This run uses the IHP SG13G2 PDK with a modified .lib file. The gates' delay, capacitance and power values were changed, so the results differ from those of the original IHP SG13G2. The other PDK files (.lef, .gds, wire RC) are unchanged.

### src/rtl/uart_tx_fifo_ctrl.sv
// UART TX FIFO controller: round-robin write arbiter plus frame read sequencer.
// Optional watchdog on the WAIT state: define UART_TX_TIMEOUT_EN.
module uart_tx_fifo_ctrl #(
    parameter int DATA_W         = 8,
    parameter int GAP_CYCLES     = 16,
    parameter int TIMEOUT_CYCLES = 65535
) (
    input  logic              ckht,
    input  logic              rst,
    input  logic              req0_valid,
    input  logic [DATA_W-1:0] req0_data,
    output logic              req0_ready,
    input  logic              req1_valid,
    input  logic [DATA_W-1:0] req1_data,
    output logic              req1_ready,
    output logic              fifo_wr_en,
    output logic [DATA_W-1:0] fifo_wr_data,
    input  logic              fifo_full,
    output logic              fifo_rd_en,
    input  logic [DATA_W-1:0] fifo_rd_data,
    input  logic              fifo_empty,
    output logic              tx_start,
    output logic [DATA_W-1:0] tx_data,
    input  logic              tx_busy,
    input  logic              tx_done,
    output logic              ctrl_busy,
    output logic              err_timeout
);

    localparam logic [2:0] IDLE  = 3'd0;
    localparam logic [2:0] RD    = 3'd1;
    localparam logic [2:0] LOAD  = 3'd2;
    localparam logic [2:0] START = 3'd3;
    localparam logic [2:0] WAIT  = 3'd4;
    localparam logic [2:0] GAP   = 3'd5;

    localparam int GW       = (GAP_CYCLES > 1) ? $clog2(GAP_CYCLES) : 1;
    localparam int GAP_LAST = (GAP_CYCLES > 0) ? GAP_CYCLES - 1 : 0;

    logic          last;
    logic          gnt0;
    logic          gnt1;
    logic [2:0]    state;
    logic [GW-1:0] gap_cnt;
    logic          wd_hit;

    always_comb begin
        gnt0 = req0_valid & (!req1_valid | last);
        gnt1 = req1_valid & !gnt0;
    end

    assign req0_ready = gnt0 & !fifo_full;
    assign req1_ready = gnt1 & !fifo_full;
    assign fifo_wr_en = req0_ready | req1_ready;

    always_comb begin
        fifo_wr_data = '0;
        if (gnt0)
            fifo_wr_data = req0_data;
        else if (gnt1)
            fifo_wr_data = req1_data;
    end

    // last = 1 after reset so source 0 wins the first conflict
    always_ff @(posedge ckht) begin
        if (rst)
            last <= 1'b1;
        else if (req0_ready)
            last <= 1'b0;
        else if (req1_ready)
            last <= 1'b1;
    end

    always_ff @(posedge ckht) begin
        if (rst) begin
            state   <= IDLE;
            gap_cnt <= '0;
            tx_data <= '0;
        end else begin
            case (state)
                IDLE: if (!fifo_empty && !tx_busy) state <= RD;
                RD:   state <= LOAD;
                LOAD: begin
                    tx_data <= fifo_rd_data;
                    state   <= START;
                end
                START: state <= WAIT;
                WAIT: begin
                    gap_cnt <= '0;
                    if (tx_done)
                        state <= (GAP_CYCLES == 0) ? IDLE : GAP;
                    else if (wd_hit)
                        state <= IDLE;
                end
                GAP: begin
                    if (gap_cnt == GW'(GAP_LAST))
                        state <= IDLE;
                    else
                        gap_cnt <= gap_cnt + 1'b1;
                end
                default: state <= IDLE;
            endcase
        end
    end

    assign fifo_rd_en = (state == RD);
    assign tx_start   = (state == START);
    assign ctrl_busy  = (state != IDLE);

`ifdef UART_TX_TIMEOUT_EN
    localparam int TW = (TIMEOUT_CYCLES > 1) ? $clog2(TIMEOUT_CYCLES) : 1;

    logic [TW-1:0] wd_cnt;

    // wd_cnt sits at 0 outside WAIT, so it is clear on every WAIT entry
    assign wd_hit = (state == WAIT) && !tx_done &&
                    (wd_cnt == TW'(TIMEOUT_CYCLES - 1));

    always_ff @(posedge ckht) begin
        if (rst) begin
            wd_cnt      <= '0;
            err_timeout <= 1'b0;
        end else begin
            err_timeout <= wd_hit;
            if (state == WAIT)
                wd_cnt <= wd_cnt + 1'b1;
            else
                wd_cnt <= '0;
        end
    end
`else
    assign wd_hit      = 1'b0;
    assign err_timeout = 1'b0;
`endif

endmodule
### config.mk
export PLATFORM = ihp-sg13g2
export DESIGN_NAME = uart_tx_fifo_ctrl
export DESIGN_NICKNAME = d
export VERILOG_FILES = /design/src/rtl/uart_tx_fifo_ctrl.sv
export SDC_FILE = /design/constraint.sdc
export NUM_CORES = 1
export LEC_CHECK = 0
export ABC_CLOCK_PERIOD_IN_PS = 1250
export BUFFER_PORTS_ARGS = -buffer_cell sg13g2_buf_4
export CORE_AREA = 25 25 88 91
export CTS_CLUSTER_SIZE = 6
export DETAILED_ROUTE_END_ITERATION = 12
export DIE_AREA = 0 0 113 116
export GPL_TIMING_DRIVEN = 0
export LIB_FILES = /design/modified/sg13g2_stdcell_typ_1p20V_25C.lib
export PLACE_DENSITY = 0.77
export SLEW_MARGIN = 20
export SYNTH_ARGS = -nofsm -noshare
export SYNTH_HDL_FRONTEND = slang
export SYNTH_SLANG_ARGS = --single-unit
### constraint.sdc
create_clock -name ckht -period 1.25 [get_ports ckht]
set_input_delay 0.125 -clock ckht [delete_from_list [all_inputs] [get_ports ckht]]
set_output_delay 0.125 -clock ckht [all_outputs]
set_load 0.05 [all_outputs]
### ihp-sg13g2_excerpts/config.mk
# From ihp-sg13g2/config.mk (excerpt)
# A value set with ?= is a default, which the design's own settings replace.
export DONT_USE_CELLS += \
sg13g2_lgcp_1 \
sg13g2_sighold \
sg13g2_slgcp_1 \
sg13g2_dfrbp_2
export IO_PLACER_V ?= Metal2
export IO_PLACER_H ?= Metal3
export MIN_ROUTING_LAYER    ?= Metal2
export MAX_ROUTING_LAYER    ?= Metal5
### ihp-sg13g2_excerpts/tech.lef
# From ihp-sg13g2/lef/sg13g2_tech.lef (excerpt)
LAYER Metal1
  TYPE ROUTING ;
  DIRECTION HORIZONTAL ;
  PITCH 0.42 ;
  WIDTH 0.16 ;
END Metal1
LAYER Metal2
  TYPE ROUTING ;
  DIRECTION VERTICAL ;
  PITCH 0.48 ;
  WIDTH 0.20 ;
END Metal2
LAYER Metal3
  TYPE ROUTING ;
  DIRECTION HORIZONTAL ;
  PITCH 0.42 ;
  WIDTH 0.20 ;
END Metal3
LAYER Metal4
  TYPE ROUTING ;
  DIRECTION VERTICAL ;
  PITCH 0.48 ;
  WIDTH 0.20 ;
END Metal4
LAYER Metal5
  TYPE ROUTING ;
  DIRECTION HORIZONTAL ;
  PITCH 0.42 ;
  WIDTH 0.20 ;
END Metal5
# From ihp-sg13g2/lef/sg13g2_stdcell.lef (excerpt)
SITE CoreSite
  CLASS CORE ;
  SIZE 0.48 BY 3.78 ;
END CoreSite
### ihp-sg13g2_excerpts/setRC.tcl
# From ihp-sg13g2/setRC.tcl (excerpt)
# kohm/um and pF/um, for estimates until the routed wires are extracted.
set_layer_rc -layer Metal2 -resistance 2.53519E-03 -capacitance 1.69121E-04
set_layer_rc -layer Metal3 -resistance 1.54329E-03 -capacitance 1.82832E-04
set_layer_rc -layer Metal4 -resistance 6.31424E-04 -capacitance 1.66454E-04
set_layer_rc -layer Metal5 -resistance 6.84051E-04 -capacitance 8.57431E-05
set_wire_rc -signal -resistance 2.07259E-03 -capacitance 1.73072E-04
set_wire_rc -clock -resistance 2.48603E-03 -capacitance 1.44812E-04
### ihp-sg13g2_excerpts/modified/cells.lib
/* Modified .lib (not the original IHP SG13G2 values) */
/* An excerpt, not the whole library; the values are the modified ones that the flow read. It holds,
   for a selection of cell families, the type with the most total area after synthesis (run 1). It
   also covers part of the worst setup path after layout (run 1). Some of that path's arcs have
   their delay table, with only the index points near the path's slews and loads. Of an arc's
   conditions, only those that set its delay on the path are kept. Further tables are examples, with
   their first few index points only. Other cells, attributes and tables are omitted. */
/* /design/modified/sg13g2_stdcell_typ_1p20V_25C.lib (modified) */
library (sg13g2_stdcell_typ_1p20V_25C) {
  delay_model : table_lookup;
  capacitive_load_unit (1,pf);
  leakage_power_unit : "1pW";
  time_unit : "1ns";
  voltage_unit : "1V";
  input_threshold_pct_fall : 50;
  input_threshold_pct_rise : 50;
  nom_voltage : 1.2;
  output_threshold_pct_fall : 50;
  output_threshold_pct_rise : 50;
  slew_lower_threshold_pct_fall : 20;
  slew_lower_threshold_pct_rise : 20;
  slew_upper_threshold_pct_fall : 80;
  slew_upper_threshold_pct_rise : 80;
  power_lut_template (POWER_7x7ds1) {
    variable_1 : input_transition_time;
    variable_2 : total_output_net_capacitance;
  }
  lu_table_template (TIMING_DELAY_7x7ds1) {
    variable_1 : input_net_transition;
    variable_2 : total_output_net_capacitance;
  }
  power_lut_template (passive_POWER_7x1ds1) {
    variable_1 : input_transition_time;
  }
  cell (sg13g2_a21oi_1) {
    area : 9.072;
    cell_leakage_power : 89.2921;
    pin (Y) {
      direction : "output";
      function : "!((A1*A2)+B1)";
      timing () {
        related_pin : "A1";
        timing_sense : negative_unate;
        timing_type : combinational;
        cell_rise (TIMING_DELAY_7x7ds1) {
          index_1 ("0.0186, 0.0966, 0.174");
          index_2 ("0.001, 0.0234");
          values ( \
            "0.0253315, 0.0964996", \
            "0.0392298, 0.114027", \
            "0.0468378, 0.128764" \
          );
        }
      }
    }
    pin (A1) {
      direction : "input";
      capacitance : 0.00304406;
    }
    pin (A2) {
      direction : "input";
      capacitance : 0.00307998;
    }
    pin (B1) {
      direction : "input";
      capacitance : 0.00290707;
    }
  }
  cell (sg13g2_and2_1) {
    area : 9.072;
    cell_leakage_power : 116.969;
    pin (X) {
      direction : "output";
      function : "(A*B)";
      timing () {
        related_pin : "A";
        timing_sense : positive_unate;
        timing_type : combinational;
        cell_rise (TIMING_DELAY_7x7ds1) {
          index_1 ("0.0186, 0.0966, 0.174");
          index_2 ("0.001, 0.0234");
          values ( \
            "0.0483972, 0.0986099", \
            "0.0718957, 0.122819", \
            "0.087316, 0.138842" \
          );
        }
      }
    }
    pin (A) {
      direction : "input";
      capacitance : 0.0033816;
    }
    pin (B) {
      direction : "input";
      capacitance : 0.00337304;
    }
  }
  cell (sg13g2_buf_1) {
    area : 7.2576;
    cell_leakage_power : 121.349;
    pin (X) {
      direction : "output";
      function : "A";
      timing () {
        related_pin : "A";
        timing_sense : positive_unate;
        timing_type : combinational;
        cell_rise (TIMING_DELAY_7x7ds1) {
          index_1 ("0.0186, 0.0966");
          index_2 ("0.0234, 0.039, 0.0648, 0.108");
          values ( \
            "0.069189, 0.0953346, 0.138491, 0.210581", \
            "0.0895368, 0.115725, 0.158814, 0.231014" \
          );
        }
      }
    }
    pin (A) {
      direction : "input";
      capacitance : 0.00314611;
    }
  }
  cell (sg13g2_dfrbpq_1) {
    area : 48.9888;
    cell_leakage_power : 459.464;
    pin (Q) {
      direction : "output";
      function : "IQ";
      timing () {
        related_pin : "CLK";
        timing_sense : non_unate;
        timing_type : rising_edge;
        cell_rise (TIMING_DELAY_7x7ds1) {
          index_1 ("0.0186, 0.0966");
          index_2 ("0.001, 0.0234, 0.039");
          values ( \
            "0.0953503, 0.135149, 0.161572", \
            "0.118269, 0.158418, 0.184912" \
          );
        }
      }
    }
    pin (CLK) {
      direction : "input";
      capacitance : 0.00332362;
      internal_power () {
        rise_power (passive_POWER_7x1ds1) {
          index_1 ("0.0186, 0.0966");
          values ( \
            "0.00695948, 0.00671611" \
          );
        }
      }
    }
    pin (D) {
      direction : "input";
      capacitance : 0.00170354;
    }
    pin (RESET_B) {
      direction : "input";
      capacitance : 0.00610399;
    }
    ff (IQ,IQN) {
      clear : "RESET_B'";
      clocked_on : "CLK";
      next_state : "D";
    }
  }
  cell (sg13g2_inv_1) {
    area : 5.4432;
    cell_leakage_power : 56.7029;
    pin (Y) {
      direction : "output";
      function : "!(A)";
    }
    pin (A) {
      direction : "input";
      capacitance : 0.00367034;
    }
  }
  cell (sg13g2_inv_4) {
    area : 10.8864;
    pin (Y) {
      direction : "output";
      function : "!(A)";
      timing () {
        related_pin : "A";
        timing_sense : negative_unate;
        timing_type : combinational;
        cell_fall (TIMING_DELAY_7x7ds1) {
          index_1 ("0.0966, 0.174");
          index_2 ("0.001, 0.0936, 0.156");
          values ( \
            "0.0217466, 0.0800204, 0.105785", \
            "0.0271551, 0.103106, 0.13353" \
          );
        }
      }
    }
    pin (A) {
      direction : "input";
      capacitance : 0.014363;
    }
  }
  cell (sg13g2_mux2_1) {
    area : 18.144;
    cell_leakage_power : 152.73;
    pin (X) {
      direction : "output";
      function : "(!S*A0)+(S*A1)";
      timing () {
        related_pin : "S";
        timing_sense : negative_unate;
        timing_type : combinational;
        when : "(A0 * !A1)";
        cell_fall (TIMING_DELAY_7x7ds1) {
          index_1 ("0.0186, 0.0966, 0.174, 0.3294");
          index_2 ("0.001, 0.0234");
          values ( \
            "0.101183, 0.149419", \
            "0.125554, 0.173738", \
            "0.141084, 0.189182", \
            "0.163361, 0.211527" \
          );
        }
      }
      internal_power () {
        related_pin : "S";
        rise_power (POWER_7x7ds1) {
          index_1 ("0.0186, 0.0966");
          index_2 ("0.001, 0.0234");
          values ( \
            "0.00853216, 0.00888993", \
            "0.0084463, 0.00878593" \
          );
        }
      }
    }
    pin (A0) {
      direction : "input";
      capacitance : 0.00400399;
    }
    pin (A1) {
      direction : "input";
      capacitance : 0.00415384;
    }
    pin (S) {
      direction : "input";
      capacitance : 0.00727245;
    }
  }
  cell (sg13g2_nand3_1) {
    area : 9.072;
    cell_leakage_power : 102.006;
    pin (Y) {
      direction : "output";
      function : "!(A*B*C)";
      timing () {
        related_pin : "A";
        timing_sense : negative_unate;
        timing_type : combinational;
        cell_rise (TIMING_DELAY_7x7ds1) {
          index_1 ("0.0186, 0.0966");
          index_2 ("0.001, 0.0234");
          values ( \
            "0.0146026, 0.0509507", \
            "0.0280977, 0.0754498" \
          );
        }
      }
    }
    pin (A) {
      direction : "input";
      capacitance : 0.00290857;
    }
    pin (B) {
      direction : "input";
      capacitance : 0.00303958;
    }
    pin (C) {
      direction : "input";
      capacitance : 0.00300896;
    }
  }
  cell (sg13g2_nor3_1) {
    area : 9.072;
    cell_leakage_power : 116.953;
    pin (Y) {
      direction : "output";
      function : "!(A+B+C)";
      timing () {
        related_pin : "A";
        timing_sense : negative_unate;
        timing_type : combinational;
        cell_rise (TIMING_DELAY_7x7ds1) {
          index_1 ("0.0186, 0.0966");
          index_2 ("0.001, 0.0234");
          values ( \
            "0.0475953, 0.170873", \
            "0.0634508, 0.18785" \
          );
        }
      }
    }
    pin (A) {
      direction : "input";
      capacitance : 0.00382394;
    }
    pin (B) {
      direction : "input";
      capacitance : 0.00383827;
    }
    pin (C) {
      direction : "input";
      capacitance : 0.00368143;
    }
  }
  cell (sg13g2_o21ai_1) {
    area : 9.072;
    cell_leakage_power : 131.706;
    pin (Y) {
      direction : "output";
      function : "!((A1+A2)*B1)";
      timing () {
        related_pin : "A2";
        timing_sense : negative_unate;
        timing_type : combinational;
        cell_rise (TIMING_DELAY_7x7ds1) {
          index_1 ("0.0186, 0.0966");
          index_2 ("0.001, 0.0234, 0.039");
          values ( \
            "0.03626, 0.134146, 0.200716", \
            "0.0544964, 0.156235, 0.223024" \
          );
        }
      }
      internal_power () {
        related_pin : "B1";
        rise_power (POWER_7x7ds1) {
          index_1 ("0.0186, 0.0966");
          index_2 ("0.001, 0.0234, 0.039");
          values ( \
            "0.00134639, 0.00175468, 0.00174862", \
            "0.00122446, 0.00156704, 0.00159802" \
          );
        }
      }
    }
    pin (A1) {
      direction : "input";
      capacitance : 0.00384357;
    }
    pin (A2) {
      direction : "input";
      capacitance : 0.00380828;
    }
    pin (B1) {
      direction : "input";
      capacitance : 0.00365898;
    }
  }
  cell (sg13g2_tiehi) {
    area : 7.2576;
    cell_leakage_power : 70.8406;
    pin (L_HI) {
      direction : "output";
      function : "1";
    }
  }
  cell (sg13g2_xnor2_1) {
    area : 14.5152;
    cell_leakage_power : 136.337;
    pin (Y) {
      direction : "output";
      function : "!(A^B)";
      timing () {
        related_pin : "A";
        timing_sense : non_unate;
        timing_type : combinational;
        cell_rise (TIMING_DELAY_7x7ds1) {
          index_1 ("0.0186, 0.0966, 0.174");
          index_2 ("0.001, 0.0234, 0.039");
          values ( \
            "0.0310058, 0.106257, 0.157518", \
            "0.0467045, 0.124592, 0.176061", \
            "0.0564569, 0.140429, 0.192343" \
          );
        }
      }
    }
    pin (A) {
      direction : "input";
      capacitance : 0.00725211;
    }
    pin (B) {
      direction : "input";
      capacitance : 0.00656392;
    }
  }
}
Results with the modified .lib:
# Yosys cells after proc, flatten, opt, wreduce, memory -nomap -nowiden
# Index checks and enable logic that the tools add are counted.
totals:
  word_cells: 43
  reg_bits: 16
  out_inout_bits: 23
classes:
  add_sub_neg: 1
  mux: 10
  bitwise_logic: 6
  n_eq_ne: 10
  reduce_logical: 12
op_table:
  columns: ["operator", "n"]
  rows:
  - ["$pmux 3 s6", 1]
  - ["$mux 8", 2]
  - ["$mux 3", 3]
  - ["$ne 2x2->1 const B", 4]
  - ["$pmux 4 s2", 1]
  - ["$eq 3x2->1 const B", 2]
  - ["$eq 3x3->1 const B", 2]
  - ["$logic_not 1->1", 5]
  - ["$add 4x1->4 const B", 1]
  - ["$and 1x1->1", 4]
  - ["$eq 4x4->1 const B", 1]
  - ["$mux 4", 1]
  - ["$reduce_bool 2->1", 2]
  - ["$eq 3x1->1 const B", 1]
  - ["$logic_not 3->1", 1]
  - ["$reduce_and 3->1", 1]
  - ["$reduce_bool 3->1", 1]
  - ["$mux 1", 2]
  - ["$or 1x1->1", 2]
  - ["$reduce_and 2->1", 1]
  - ["$logic_and 1x1->1", 1]

# Depth between registers and ports, before layout
# Gate-level depths: netlist (run 1).
logic_depth:
  ltp_word: 8
  mapped_depth: 4
  mapped_depth_nobuf: 3

# Worst setup path after synthesis (run 1)
# Ideal clock, no wire load.
synth_path:
  kind: "reg2out"
  startpoint: "reg state[0]"
  endpoint: "out fifo_rd_en"
  t_arrival_ns: 0.568
  path_slack_ns: 0.557
  n_path_buf: 1
  path_stages_with_launch: 4
  cell_sequence: "dfrbpq_1 -> inv_1 -> buf_1 -> nor3_1"
synth_between:
  elab_chain_len: 1
synth_lines:
  columns: ["item", "line_no", "source"]
  rows:
  - ["start, declared", "43", "logic [2:0] state;"]
  - ["start signal, assigned", "91", "state <= (GAP_CYCLES == 0) ? IDLE : GAP;"]
  - ["$eq 3x1->1", "106", "assign fifo_rd_en = (state == RD);"]
  - ["end, declared", "19", "output logic fifo_rd_en,"]
# No other way between the ends.

# Worst setup path after layout (run 1)
layout_path:
  startpoint: "in req1_valid"
  endpoint: "out fifo_wr_data[4]"
layout_between:
  elab_chain_len: 7
layout_lines:
  columns: ["item", "line_no", "source"]
  rows:
  - ["start, declared", "13", "input logic req1_valid,"]
  - ["$logic_not 1->1", "48", "gnt0 = req0_valid & (!req1_valid | last);"]
  - ["$or 1x1->1", "48", null]
  - ["$and 1x1->1", "48", null]
  - ["$logic_not 1->1", "49", "gnt1 = req1_valid & !gnt0;"]
  - ["$and 1x1->1", "49", null]
  - ["$mux 8", "60", "else if (gnt1)"]
  - ["$mux 8 (*)", "58", "if (gnt0)"]
  - ["end, declared", "17", "output logic [DATA_W-1:0] fifo_wr_data,"]
# Mark *: on every way between the ends. The rest lies on a longest branch, timed or not.

# Use of the excerpt's cells after synthesis (run 1)
synth_cell_usage:
  columns: ["cell_type", "n", "total_area_um2"]
  rows:
  - ["dfrbpq_1", 16, 783.8]
  - ["mux2_1", 8, 145.2]
  - ["o21ai_1", 13, 117.9]
  - ["a21oi_1", 12, 108.9]
  - ["and2_1", 11, 99.8]
  - ["nand3_1", 10, 90.7]
  - ["buf_1", 5, 36.3]
  - ["nor3_1", 4, 36.3]
  - ["inv_1", 5, 27.2]
  - ["xnor2_1", 1, 14.5]
  - ["inv_4", 1, 10.9]
  - ["tiehi", 1, 7.3]
  - ["other types (13)", 24, 261.3]
  - ["total", 111, 1740.0]

# Worst setup path after layout (run 1), arc by arc
# With extracted wires. A load is pins plus wire; the timer also models wire resistance, so a delay can differ from the table's value at that load.
layout_launch:
  kind: "in2out"
  port_arrival_ns: 0.1250
layout_arcs:
  columns: ["cell_type", "pins", "edge_in_out", "input_wire_delay_ns", "input_transition_ns", "fanout", "load_pF", "arc_delay_ns", "t_out_ns"]
  rows:
  - ["buf_4", "A -> X", "rise -> rise", 0.0001, 0.0002, 3, 0.0130, 0.0424, 0.1675]
  - ["buf_1", "A -> X", "rise -> rise", 0.0000, 0.0175, 8, 0.0462, 0.1067, 0.2743]
  - ["inv_4", "A -> Y", "rise -> fall", 0.0006, 0.1157, 2, 0.0094, 0.0288, 0.3036]
  - ["o21ai_1", "A2 -> Y", "fall -> rise", 0.0001, 0.0194, 1, 0.0059, 0.0578, 0.3615]
  - ["buf_4", "A -> X", "rise -> rise", 0.0000, 0.0570, 3, 0.0274, 0.0676, 0.4292]
  - ["buf_1", "A -> X", "rise -> rise", 0.0002, 0.0263, 8, 0.0649, 0.1401, 0.5695]
  - ["mux2_1", "S -> X", "rise -> fall", 0.0013, 0.1609, 1, 0.0078, 0.1531, 0.7239]
  - ["buf_4", "A -> X", "fall -> fall", 0.0001, 0.0344, 1, 0.0566, 0.0642, 0.7882]
layout_capture:
  t_arrival_ns: 0.7897
  required_time_ns: 1.1250
  path_slack_ns: 0.3353

Results with the modified .lib:
==> results of run 1 <==
final timing paths:
check,end,depth (start not counted),start
max,fifo_wr_data[4],8,req1_valid
max reg2reg,gap_cnt[2]$_SDFFE_PP0P_,5,state[2]$_SDFFE_PP0P_
min reg2reg,state[0]$_SDFFE_PP0P_,2,state[2]$_SDFFE_PP0P_
min,gap_cnt[1]$_SDFFE_PP0P_,2,rst
cell families after synthesis:
group           count (synthesis)  share of synthesized area
compound gates                 29                      0.163
xor+xnor                        1                    0.00834
buf+inv                        12                     0.0511
flops                          16                      0.450
mux                             8                     0.0834
other cells                     2                    0.00834
simple gates                   43                      0.236
area by class of cell:
class / count / share of cell area
Multi-Input combinational cell: 81 / 0.313
Timing Repair Buffer: 61 / 0.304
Sequential cell: 16 / 0.288
Tie cell: 17 / 0.0453
Buffer: 6 / 0.0187
Clock buffer: 5 / 0.0167
Inverter: 6 / 0.0140
critical path: stages:
cell and delay, ns:
buf_4 0.04, buf_1 0.11, inv_4 0.03, o21ai_1 0.06
buf_4 0.07, buf_1 0.14, mux2_1 0.15, buf_4 0.06
registers in the layout, indices dropped and copies added, names as in the netlist:
signal and cells:
last 1, state 3, tx_data 8, gap_cnt 4
power by group through the flow:
stage | combinational, mW | sequential [mW] | clock, mW
after floorplan | 0.229 | 0.558 | 0
after global placement | 0.441 | 0.520 | 0
after detailed placement | 0.462 | 0.519 | 0
after CTS | 0.463 | 0.514 | 0.198
after global routing | 0.500 | 0.519 | 0.226
final | 0.459 | 0.514 | 0.193
cell usage in the layout, fill, tap and decap left out, types with 2 or more instances in the layout:
cell type	Yosys	layout
nor2b_2	2	2
nor3_1	4	4
buf_1	5	13
and3_1	2	2
buf_4	1	54
and2_1	11	11
dfrbpq_1	16	16
nand3_1	10	10
nor2_1	3	3
a221oi_1	3	3
mux2_1	8	8
buf_2	0	5
o21ai_1	13	13
inv_1	5	5
nand2b_1	3	3
tiehi	1	16
a21oi_1	12	12
nand2_1	4	4
metal layers:
metal | wire, um | vias to the layer above
Metal5 | 0 | -
Metal4 | 16 | 0
Metal3 | 2220 | 9
Metal2 | 2500 | 454
Metal1 | - | 550
stage by stage:
step / util / hold slack (ns) / total power, mW / area [um2] / setup WS, ns
2_1_floorplan: - / 0.157 / 0.786 / 1850 / 0.557
3_3_place_gp: 0.653 / 0.175 / 0.961 / 2620 / 0.581
3_5_place_dp: 0.667 / 0.176 / 0.980 / 2680 / 0.323
4_1_cts: 0.679 / 0.100 / 1.18 / 2720 / 0.322
5_1_grt: 0.679 / 0.0907 / 1.24 / 2720 / 0.277
6_report: 0.679 / 0.105 / 1.17 / 2720 / 0.335
==> metrics.txt, run 1 <==
status=completed; via count=~1000; Register Area=between 700 and 800 um2; Layout area overhead=56.4%; Worst Skew=0.00224 ns; Non-Filler Instances=192; Startpoint Class=input pin; gr usage total=0.0525; clock root cell=buf_2; Vert. Die Dim=116 um; DRT iter0 DRCs=between 90 and 100; hold buffers post-CTS=0; reg2reg setup slack=roughly 0.63 ns; Multi-input gate area=between 800 and 900 um2; ant diodes=0; Yosys cell types=25; Die X=~110 um; VDD IR max=~2.6 mV; Nets=roughly 230; share of post-route cells with drive strength above 1=0.328; post-DR wirelength/cell=about 25 um; cell with the most instances after synthesis=dfrbpq_1; Metal3 GRT Util=0.0865; Switching Fraction=0.391; YS warnings=1; Synth Cell Area=around 1700 um2; Min-Delay Path Class=input pin to flip-flop; setup tns final=0 ns; DIE AREA=approximately 13000 um2; total grt overflow=0; Max Clock Freq=between 1 and 1.5 GHz; Metal2 Track Usage GR=0.127; H-tree Lvls=2; synthesis-stage register bit count=16; Final Hold Vio Count=0; Initial Util=0.434; top cell type's share of synthesized area=0.450; Pleak=112 nW; leading area contributor after synthesis=dfrbpq_1; CP arrival=~0.8 ns; Skew-Pair Late Insertion Delay=0.11 ns; remaining antenna violation count=0; vias per inst=roughly 5.3; FILL cells=209; placed cell count=around 190; combinational power share=0.394; dominant cells by area after synthesis=dfrbpq_1 (45%), mux2_1 (8.3%), o21ai_1 (6.8%); Sink Count=16; Seq/Total Area, Yosys=0.450; top post-synthesis cells by count=dfrbpq_1 (16), o21ai_1 (13), a21oi_1 (12); Slew Limit Fails=0; largest net degree at the start of global routing=9; MaxCap Viol Count=0; RSZ-0062 raised after global routing=no; # port buffers=53; Tightest Pin Transition=0.161 ns; Metal4 Use GR=0; CORE AREA=4010 um2; post-CTS setup buffers=0; max-fanout violation count=0; Reg clk slew, reported paths=approximately 0.030 ns; Worst EP required=~1.1 ns; final wirelength=around 4.7 mm; TritonCTS clock tree=built; CP endpoint kind=output pin; critical path class=input pin to output pin; Power Dens Cells=around 430 nW/um2; Worst slew margin=0.936; Mapped Cells=approximately 110; initial antenna violation count=0; deepest clock path buffer count=2; Power Internal=roughly 0.71 mW; # Taps=0; synthesized area per cell=between 15 and 20 um2; Net Sw Power=approximately 0.46 mW; Sequential Power Share=0.441; Critical Path Fanout Max=8; io pins=55; DRC errors left=0; crit share post-route=0.732; CTS buffer count=5; RePlAce Congestion=0.584; 1st-pass router iterations=4; gr busiest metal=Metal2; endpoints failing setup=0; clock power share=0.165; vias in the first global route=1025; Post-DP HPWL=approximately 4 mm; Most used DFF post-synth=dfrbpq_1; fin crit period=0.915 ns; post-cts gate resize count=0; Row Count=17; global-route wire length before repair=about 7.4 mm
(Power assumes the default switching activity.)
==> run 2: changes to the inputs <==
--- a/config.mk
+++ b/config.mk
@@ -5,7 +5,7 @@
 export SDC_FILE = /design/constraint.sdc
 export NUM_CORES = 1
 export LEC_CHECK = 0
-export ABC_CLOCK_PERIOD_IN_PS = 1250
+export ABC_CLOCK_PERIOD_IN_PS = 870
 export BUFFER_PORTS_ARGS = -buffer_cell sg13g2_buf_4
 export CORE_AREA = 25 25 88 91
 export CTS_CLUSTER_SIZE = 6
==> constraint.sdc (replaced) <==
create_clock -name ckht -period 0.87 [get_ports ckht]
set_input_delay 0.087 -clock ckht [delete_from_list [all_inputs] [get_ports ckht]]
set_output_delay 0.087 -clock ckht [all_outputs]
set_load 0.05 [all_outputs]
Results with the modified .lib:
==> run 2 against run 1 <==
Compared with the run above:
- critical path depth unchanged
- sequential power up 44%
- largest cell class unchanged
- clock-buffer cell count unchanged
==> metrics.txt, run 2 (synthesis gave the netlist of run 1 again) <==
TritonCTS clock tree=built; # Taps=0 (unchanged); clock root cell=buf_2; Metal2 Track Usage GR=0.127 (unchanged); reg2reg start=state[2]$_SDFFE_PP0P_; Worst slew margin=0.954 (+0.0180); post-CTS setup buffers=0 (unchanged); critical path class=input pin to output pin; number of flip-flops in the largest register=8 (unchanged); most used cell, CP=buf_4; vias in the first global route=1025 (unchanged); DIE AREA=13100 um2 (unchanged); Buf+Inv Stages, Crit Path=6 (unchanged); largest net degree at the start of global routing=9 (unchanged); share of post-route cells with drive strength above 1=0.333 (+0.00521); total power=1.68 mW (+44%); reg2reg setup slack=0.25 ns (-0.38 ns); setup tns final=0 ns (unchanged); RSZ-0062 raised after global routing=no; Initial Util=0.434 (unchanged); Reg clk slew, reported paths=0.03 ns (about the same); Top reg by flops=tx_data; Max Clock Freq=1.29 GHz; via count=1013 (unchanged); Sink Count=16 (unchanged); Die X=113 um (unchanged); reg-to-reg endpoint=gap_cnt[2]$_SDFFE_PP0P_; vias per inst=5.28 (unchanged); Min-Delay Path Class=input pin to flip-flop; # port buffers=53 (unchanged); ant diodes=0 (unchanged); RePlAce Congestion=0.584 (unchanged); Tightest Pin Transition=0.116 ns (-0.0451 ns); Hold EP=gap_cnt[1]$_SDFFE_PP0P_; Post-DP HPWL=4.07 mm (unchanged); Vert. Die Dim=116 um (unchanged); Slowest-stage cell, CP=mux2_1; Worst Skew=0.00224 ns (-0.0000000100 ns); DRC errors left=0 (unchanged); gr usage total=0.0525 (unchanged); endpoints failing setup=0 (unchanged); final wirelength=4.74 mm (+0.15%); crit share post-route=0.892; H-tree Lvls=2 (unchanged); Layout area overhead=56.5% (about the same); biggest regs=tx_data: 8 flops, gap_cnt: 4 flops, state: 3 flops; Metal3 GRT Util=0.0865 (unchanged); remaining antenna violation count=0 (unchanged); Startpoint Class=input pin; CORE AREA=4010 um2 (unchanged); fin util=0.679 (about the same); cell family with most CP delay=buffers and inverters; HP Start=rst; Worst EP required=0.78 ns (-0.34 ns); Final Hold Vio Count=0 (unchanged); deepest clock path buffer count=2 (unchanged); fin crit period=a little under 0.8 ns; gr busiest metal=Metal2; CP endpoint kind=output pin; DRT iter0 DRCs=98 (-1.0%); MaxCap Viol Count=0 (unchanged); CTS buffer count=5 (unchanged); max-fanout violation count=0 (unchanged); hold buffers post-CTS=0 (unchanged); Nets=226 (unchanged); worst path cell trace=buf_4 > buf_1 > inv_4 > o21ai_1 > buf_4 > buf_2 > mux2_1 > buf_4; Critical Path Fanout Max=8 (unchanged); Power Dens Cells=615 nW/um2 (+44%); commonest non-fill, non-tap cell in the layout=buf_4; initial antenna violation count=0 (unchanged); Slew Limit Fails=0 (unchanged); total grt overflow=0 (unchanged); most frequent cells in the layout=buf_4 (54), dfrbpq_1 (16), tiehi (16), o21ai_1 (13); status=completed; hold depth=2 (unchanged); VDD IR max=3.73 mV (+44%); io pins=55 (unchanged); slowest stage delay, CP=0.14 ns (about the same); CP arrival=0.69 ns (-0.10 ns); post-DR wirelength/cell=24.7 um (+0.15%); Skew-Pair Late Insertion Delay=0.11 ns (about the same); 1st-pass router iterations=4 (unchanged); Metal4 Use GR=0 (unchanged); Reg2Reg Depth=5 (unchanged); global-route wire length before repair=7.40 mm (unchanged); Row Count=17 (unchanged); Pleak=112 nW (about the same)
## run 2: changes by cell type in the layout (fill, tap and decap cells not counted)
cell | before | now
buf_2 | 5 | 6
buf_1 | 13 | 12
## run 2: final cells by class
| cell class | count | area [um2] |
|---|---|---|
| Tie cell | 17 | 123 |
| Sequential cell | 16 | 784 |
| Multi-Input combinational cell | 81 | 853 |
| Inverter | 6 | 38.1 |
| Timing Repair Buffer | 61 | 829 |
| Clock buffer | 5 | 45.4 |
| Fill cell | 208 | 1290 |
| Buffer | 6 | 50.8 |
## run 2: repair_timing
action                     in CTS  in global routing
hold endpoints to repair        0                  0
setup endpoints to repair       0                  6
resized for setup               0                  1
## run 2: worst max-delay path by stage
| stage | start | cells past startpoint | end | slack (ns) |
|---|---|---|---|---|
| final | req1_valid | 8 | fifo_wr_data[4] | 0.09 |
| after global routing | req1_valid | 8 | fifo_wr_data[4] | 0.04 |
| after CTS | req1_valid | 8 | fifo_wr_data[4] | 0.02 |
| after detailed placement | req1_valid | 8 | fifo_wr_data[4] | 0.02 |
| after global placement | req1_valid | 6 | fifo_wr_data[2] | 0.28 |
| after floorplan | state[0]$_SDFFE_PP0P_ | 3 | fifo_rd_en | 0.22 |
## run 2: layer usage
| layer | wire length (um) | vias to the layer above |
|---|---|---|
| Metal4 | 10 | 0 |
| Metal2 | 2510 | 458 |
| Metal3 | 2230 | 6 |
| Metal5 | 0 | - |
| Metal1 | - | 549 |
## run 2: power breakdown
group          internal (mW)  total [mW]  switching [mW]
Combinational          0.240       0.660           0.420
Sequential             0.687       0.739          0.0521
Clock                 0.0930       0.277           0.184
Total                   1.02        1.68           0.656
## run 2: through the flow
step	hold slack, ns	setup slack, ns	instance area [um2]	std cells
6_report	0.0669	0.0941	2720	192
3_3_place_gp	0.175	0.277	2620	179
4_1_cts	0.0622	0.0177	2720	192
3_5_place_dp	0.176	0.0193	2680	187
2_1_floorplan	0.119	0.215	1850	126
5_1_grt	0.0527	0.0413	2720	192
==> run 3: changes to the inputs <==
--- a/config.mk
+++ b/config.mk
@@ -5,6 +5,7 @@
 export SDC_FILE = /design/constraint.sdc
 export NUM_CORES = 1
 export LEC_CHECK = 0
+export ABC_AREA = 1
 export ABC_CLOCK_PERIOD_IN_PS = 870
 export BUFFER_PORTS_ARGS = -buffer_cell sg13g2_buf_4
 export CORE_AREA = 25 25 88 91
@@ -12,8 +13,9 @@
 export DETAILED_ROUTE_END_ITERATION = 12
 export DIE_AREA = 0 0 113 116
 export GPL_TIMING_DRIVEN = 0
+export HOLD_SLACK_MARGIN = 0.03
 export LIB_FILES = /design/modified/sg13g2_stdcell_typ_1p20V_25C.lib
-export PLACE_DENSITY = 0.77
+export PLACE_DENSITY = 0.76
 export SLEW_MARGIN = 20
 export SYNTH_ARGS = -nofsm -noshare
 export SYNTH_HDL_FRONTEND = slang
==> constraint.sdc (replaced) <==
create_clock -name ckht -period 0.87 [get_ports ckht]
set_input_delay 0.174 -clock ckht [delete_from_list [all_inputs] [get_ports ckht]]
set_output_delay 0.174 -clock ckht [all_outputs]
set_load 0.05 [all_outputs]
Results with the modified .lib:
==> run 3 against run 2 <==
Compared with the run above:
- global-route usage fell by 0.31 points
- clock power barely moved
- non-clock buffer count is 6 lower
- synthesized cell count rose by 15%
- highest routed layer unchanged
- first-iteration DRC count is the same
- die area unchanged
- sequential power rose by 24%
- total power up 39%
- clock skew is 0.0029 ns higher
- largest power group is now combinational cells
- clock-buffer cell count unchanged
- largest cell class unchanged
==> metrics.txt, run 3 <==
via count=1004 (-0.89%); top cell type's share of synthesized area=0.465 (+0.0140); Metal3 Wirelength=1.81 mm (-19%); Final Instance Area=2640 um2 (-3.1%); Seq/Total Area, Yosys=0.465 (+0.0140); crit share post-route=0.911 (+0.0187); commonest non-fill, non-tap cell in the layout=buf_4; # port buffers=53 (unchanged); vias per inst=4.90 (-7.2%); dominant cells by area after synthesis=dfrbpq_1 (46%), o21ai_1 (10%), a21oi_1 (9.7%); FILL cells=216 (+3.8%); post-cts gate resize count=0 (unchanged); leading area contributor after synthesis=dfrbpq_1; biggest regs=tx_data: 8 flops, gap_cnt: 4 flops, state: 3 flops; cell with the most instances after synthesis=inv_1; Startpoint Class=input pin; post-route setup slack=0.0778 ns (-0.0163 ns); Worst slew margin=0.956 (+0.00237); Top reg by flops=tx_data; post-CTS setup buffers=0 (unchanged); DRC errors left=0 (unchanged); Final Hold Vio Count=0 (unchanged); RePlAce Congestion=0.552 (-5.4%); most frequent cells in the layout=buf_4 (54), inv_1 (26), nand2_1 (20), o21ai_1 (19), a21oi_1 (18); vias in the first global route=984 (-4.0%); Worst EP required=0.70 ns (-0.08 ns); total power=2.33 mW (+39%); remaining antenna violation count=0 (unchanged); TritonCTS clock tree=built; global-route wire length before repair=6.85 mm (-7.5%); Synth Cell Area=1690 um2 (-3.0%); share of post-route cells with drive strength above 1=0.312 (-0.0211); max-fanout violation count=0 (unchanged); Power Dens Cells=882 nW/um2 (+43%); CP arrival=0.62 ns (-0.07 ns); endpoints failing setup=0 (unchanged); DP Area=2590 um2 (-3.1%); Vert. Die Dim=116 um (unchanged); status=completed; io pins=55 (unchanged); deepest clock path buffer count=2 (unchanged); fin crit period=0.792 ns (+0.0163 ns); CTS buffer count=5 (unchanged); DRT Metal2 WL=2.69 mm (+7.5%); hold buffers post-CTS=0 (unchanged); synthesized area per cell=13.2 um2 (-16%); post-DR wirelength/cell=22.1 um (-10%); Die X=113 um (unchanged); VDD IR max=8.10 mV (+120%); MaxCap Viol Count=0 (unchanged); clock root cell=buf_2; Skew-Pair Late Insertion Delay=0.11 ns (about the same); number of flip-flops in the largest register=8 (unchanged); Tightest Pin Transition=0.110 ns (-0.00594 ns); Row Count=17 (unchanged); total grt overflow=0 (unchanged); Mapped Cells=128 (+15%); Post-DP HPWL=3.92 mm (-3.8%); top post-synthesis cells by count=inv_1 (26), nand2_1 (20), o21ai_1 (19); H-tree Lvls=2 (unchanged); Max Clock Freq=1.26 GHz (-2.1%); Most used DFF post-synth=dfrbpq_1; critical path class=input pin to output pin; synthesis-stage register bit count=16 (unchanged); Nets=239 (+5.8%); post-placement setup slack=0.0768 ns (+0.0576 ns); Pleak=118 nW (+5.6%); CP endpoint kind=output pin; Critical Path Fanout Max=8 (unchanged); Yosys cell types=23 (-8.0%); Reg clk slew, reported paths=0.03 ns (about the same); gr usage total=0.0495 (-0.00305); final wirelength=4.53 mm (-4.4%); initial antenna violation count=0 (unchanged); # Taps=0 (unchanged); YS warnings=1 (unchanged); Slew Limit Fails=0 (unchanged); Layout area overhead=56.5% (about the same); Worst Skew=0.00515 ns (+0.00291 ns); DIE AREA=13100 um2 (unchanged); Min-Delay Path Class=input pin to flip-flop; CORE AREA=4010 um2 (unchanged); 1st-pass router iterations=4 (unchanged); Initial Util=0.421 (-0.0131); Metal4 WL=28 um (+180%); DRT iter0 DRCs=98 (unchanged); RSZ-0062 raised after global routing=no; largest net degree at the start of global routing=9 (unchanged); setup tns final=0 ns (unchanged); Sink Count=16 (unchanged); top routing layer used=Metal4; ant diodes=0 (unchanged)
run 3: kinds of logic (layout without fill, tap and decap cells):
| logic type | after synthesis | after routing | synth area share |
|---|---|---|---|
| buffers and inverters | 31 | 93 | 0.113 |
| flip-flops | 16 | 16 | 0.465 |
| XOR/XNOR | 2 | 2 | 0.0172 |
| other | 2 | 17 | 0.00860 |
| AND/OR/NAND/NOR | 39 | 39 | 0.189 |
| AO/OA/AOI/OAI | 38 | 38 | 0.208 |
run 3: layer usage:
layer | global-route usage | vias up
Metal2 | 0.134 | 440
Metal5 | 0 | -
Metal4 | 0 | 0
Metal1 | - | 554
Metal3 | 0.0700 | 10
run 3: stage by stage:
stage               utilization  std cells  hold slack [ns]
global placement          0.640        196            0.168
global route              0.658        205            0.127
CTS                       0.658        205            0.136
finish                    0.658        205            0.141
floorplan                     -        143            0.172
detailed placement        0.647        200            0.169
run 3: layout make-up:
| cell class | count | area, um2 | share of cell area |
|---|---|---|---|
| buffer | 4 | 38.1 | 0.0144 |
| clock buffer | 5 | 45.4 | 0.0172 |
| inverter | 27 | 152 | 0.0577 |
| multi-input combinational | 79 | 699 | 0.265 |
| sequential | 16 | 784 | 0.297 |
| tie | 17 | 123 | 0.0467 |
| timing repair buffer | 57 | 798 | 0.302 |
run 3: final timing paths:
kind	slack, ns	startpoint	to	cells after the start
setup / recovery	0.08	req1_valid	fifo_wr_data[6]	7
hold / removal	0.14	rst	state[1]$_SDFFE_PP0P_	2
setup reg to reg	0.31	state[2]$_SDFFE_PP0P_	tx_data[6]$_SDFFE_PP0P_	6
hold reg to reg	0.17	tx_data[7]$_SDFFE_PP0P_	tx_data[7]$_SDFFE_PP0P_	2
run 3: power breakdown:
| part | internal, mW | switching, mW |
|---|---|---|
| clock network | 0.0931 | 0.184 |
| registers | 0.787 | 0.128 |
| logic | 0.370 | 0.765 |
run 3: worst max-delay path, cell delays in order:
cell and delay, ns:
buf_4 0.04, inv_1 0.03, o21ai_1 0.08, buf_2 0.07, buf_1 0.10, o21ai_1 0.06, buf_4 0.07
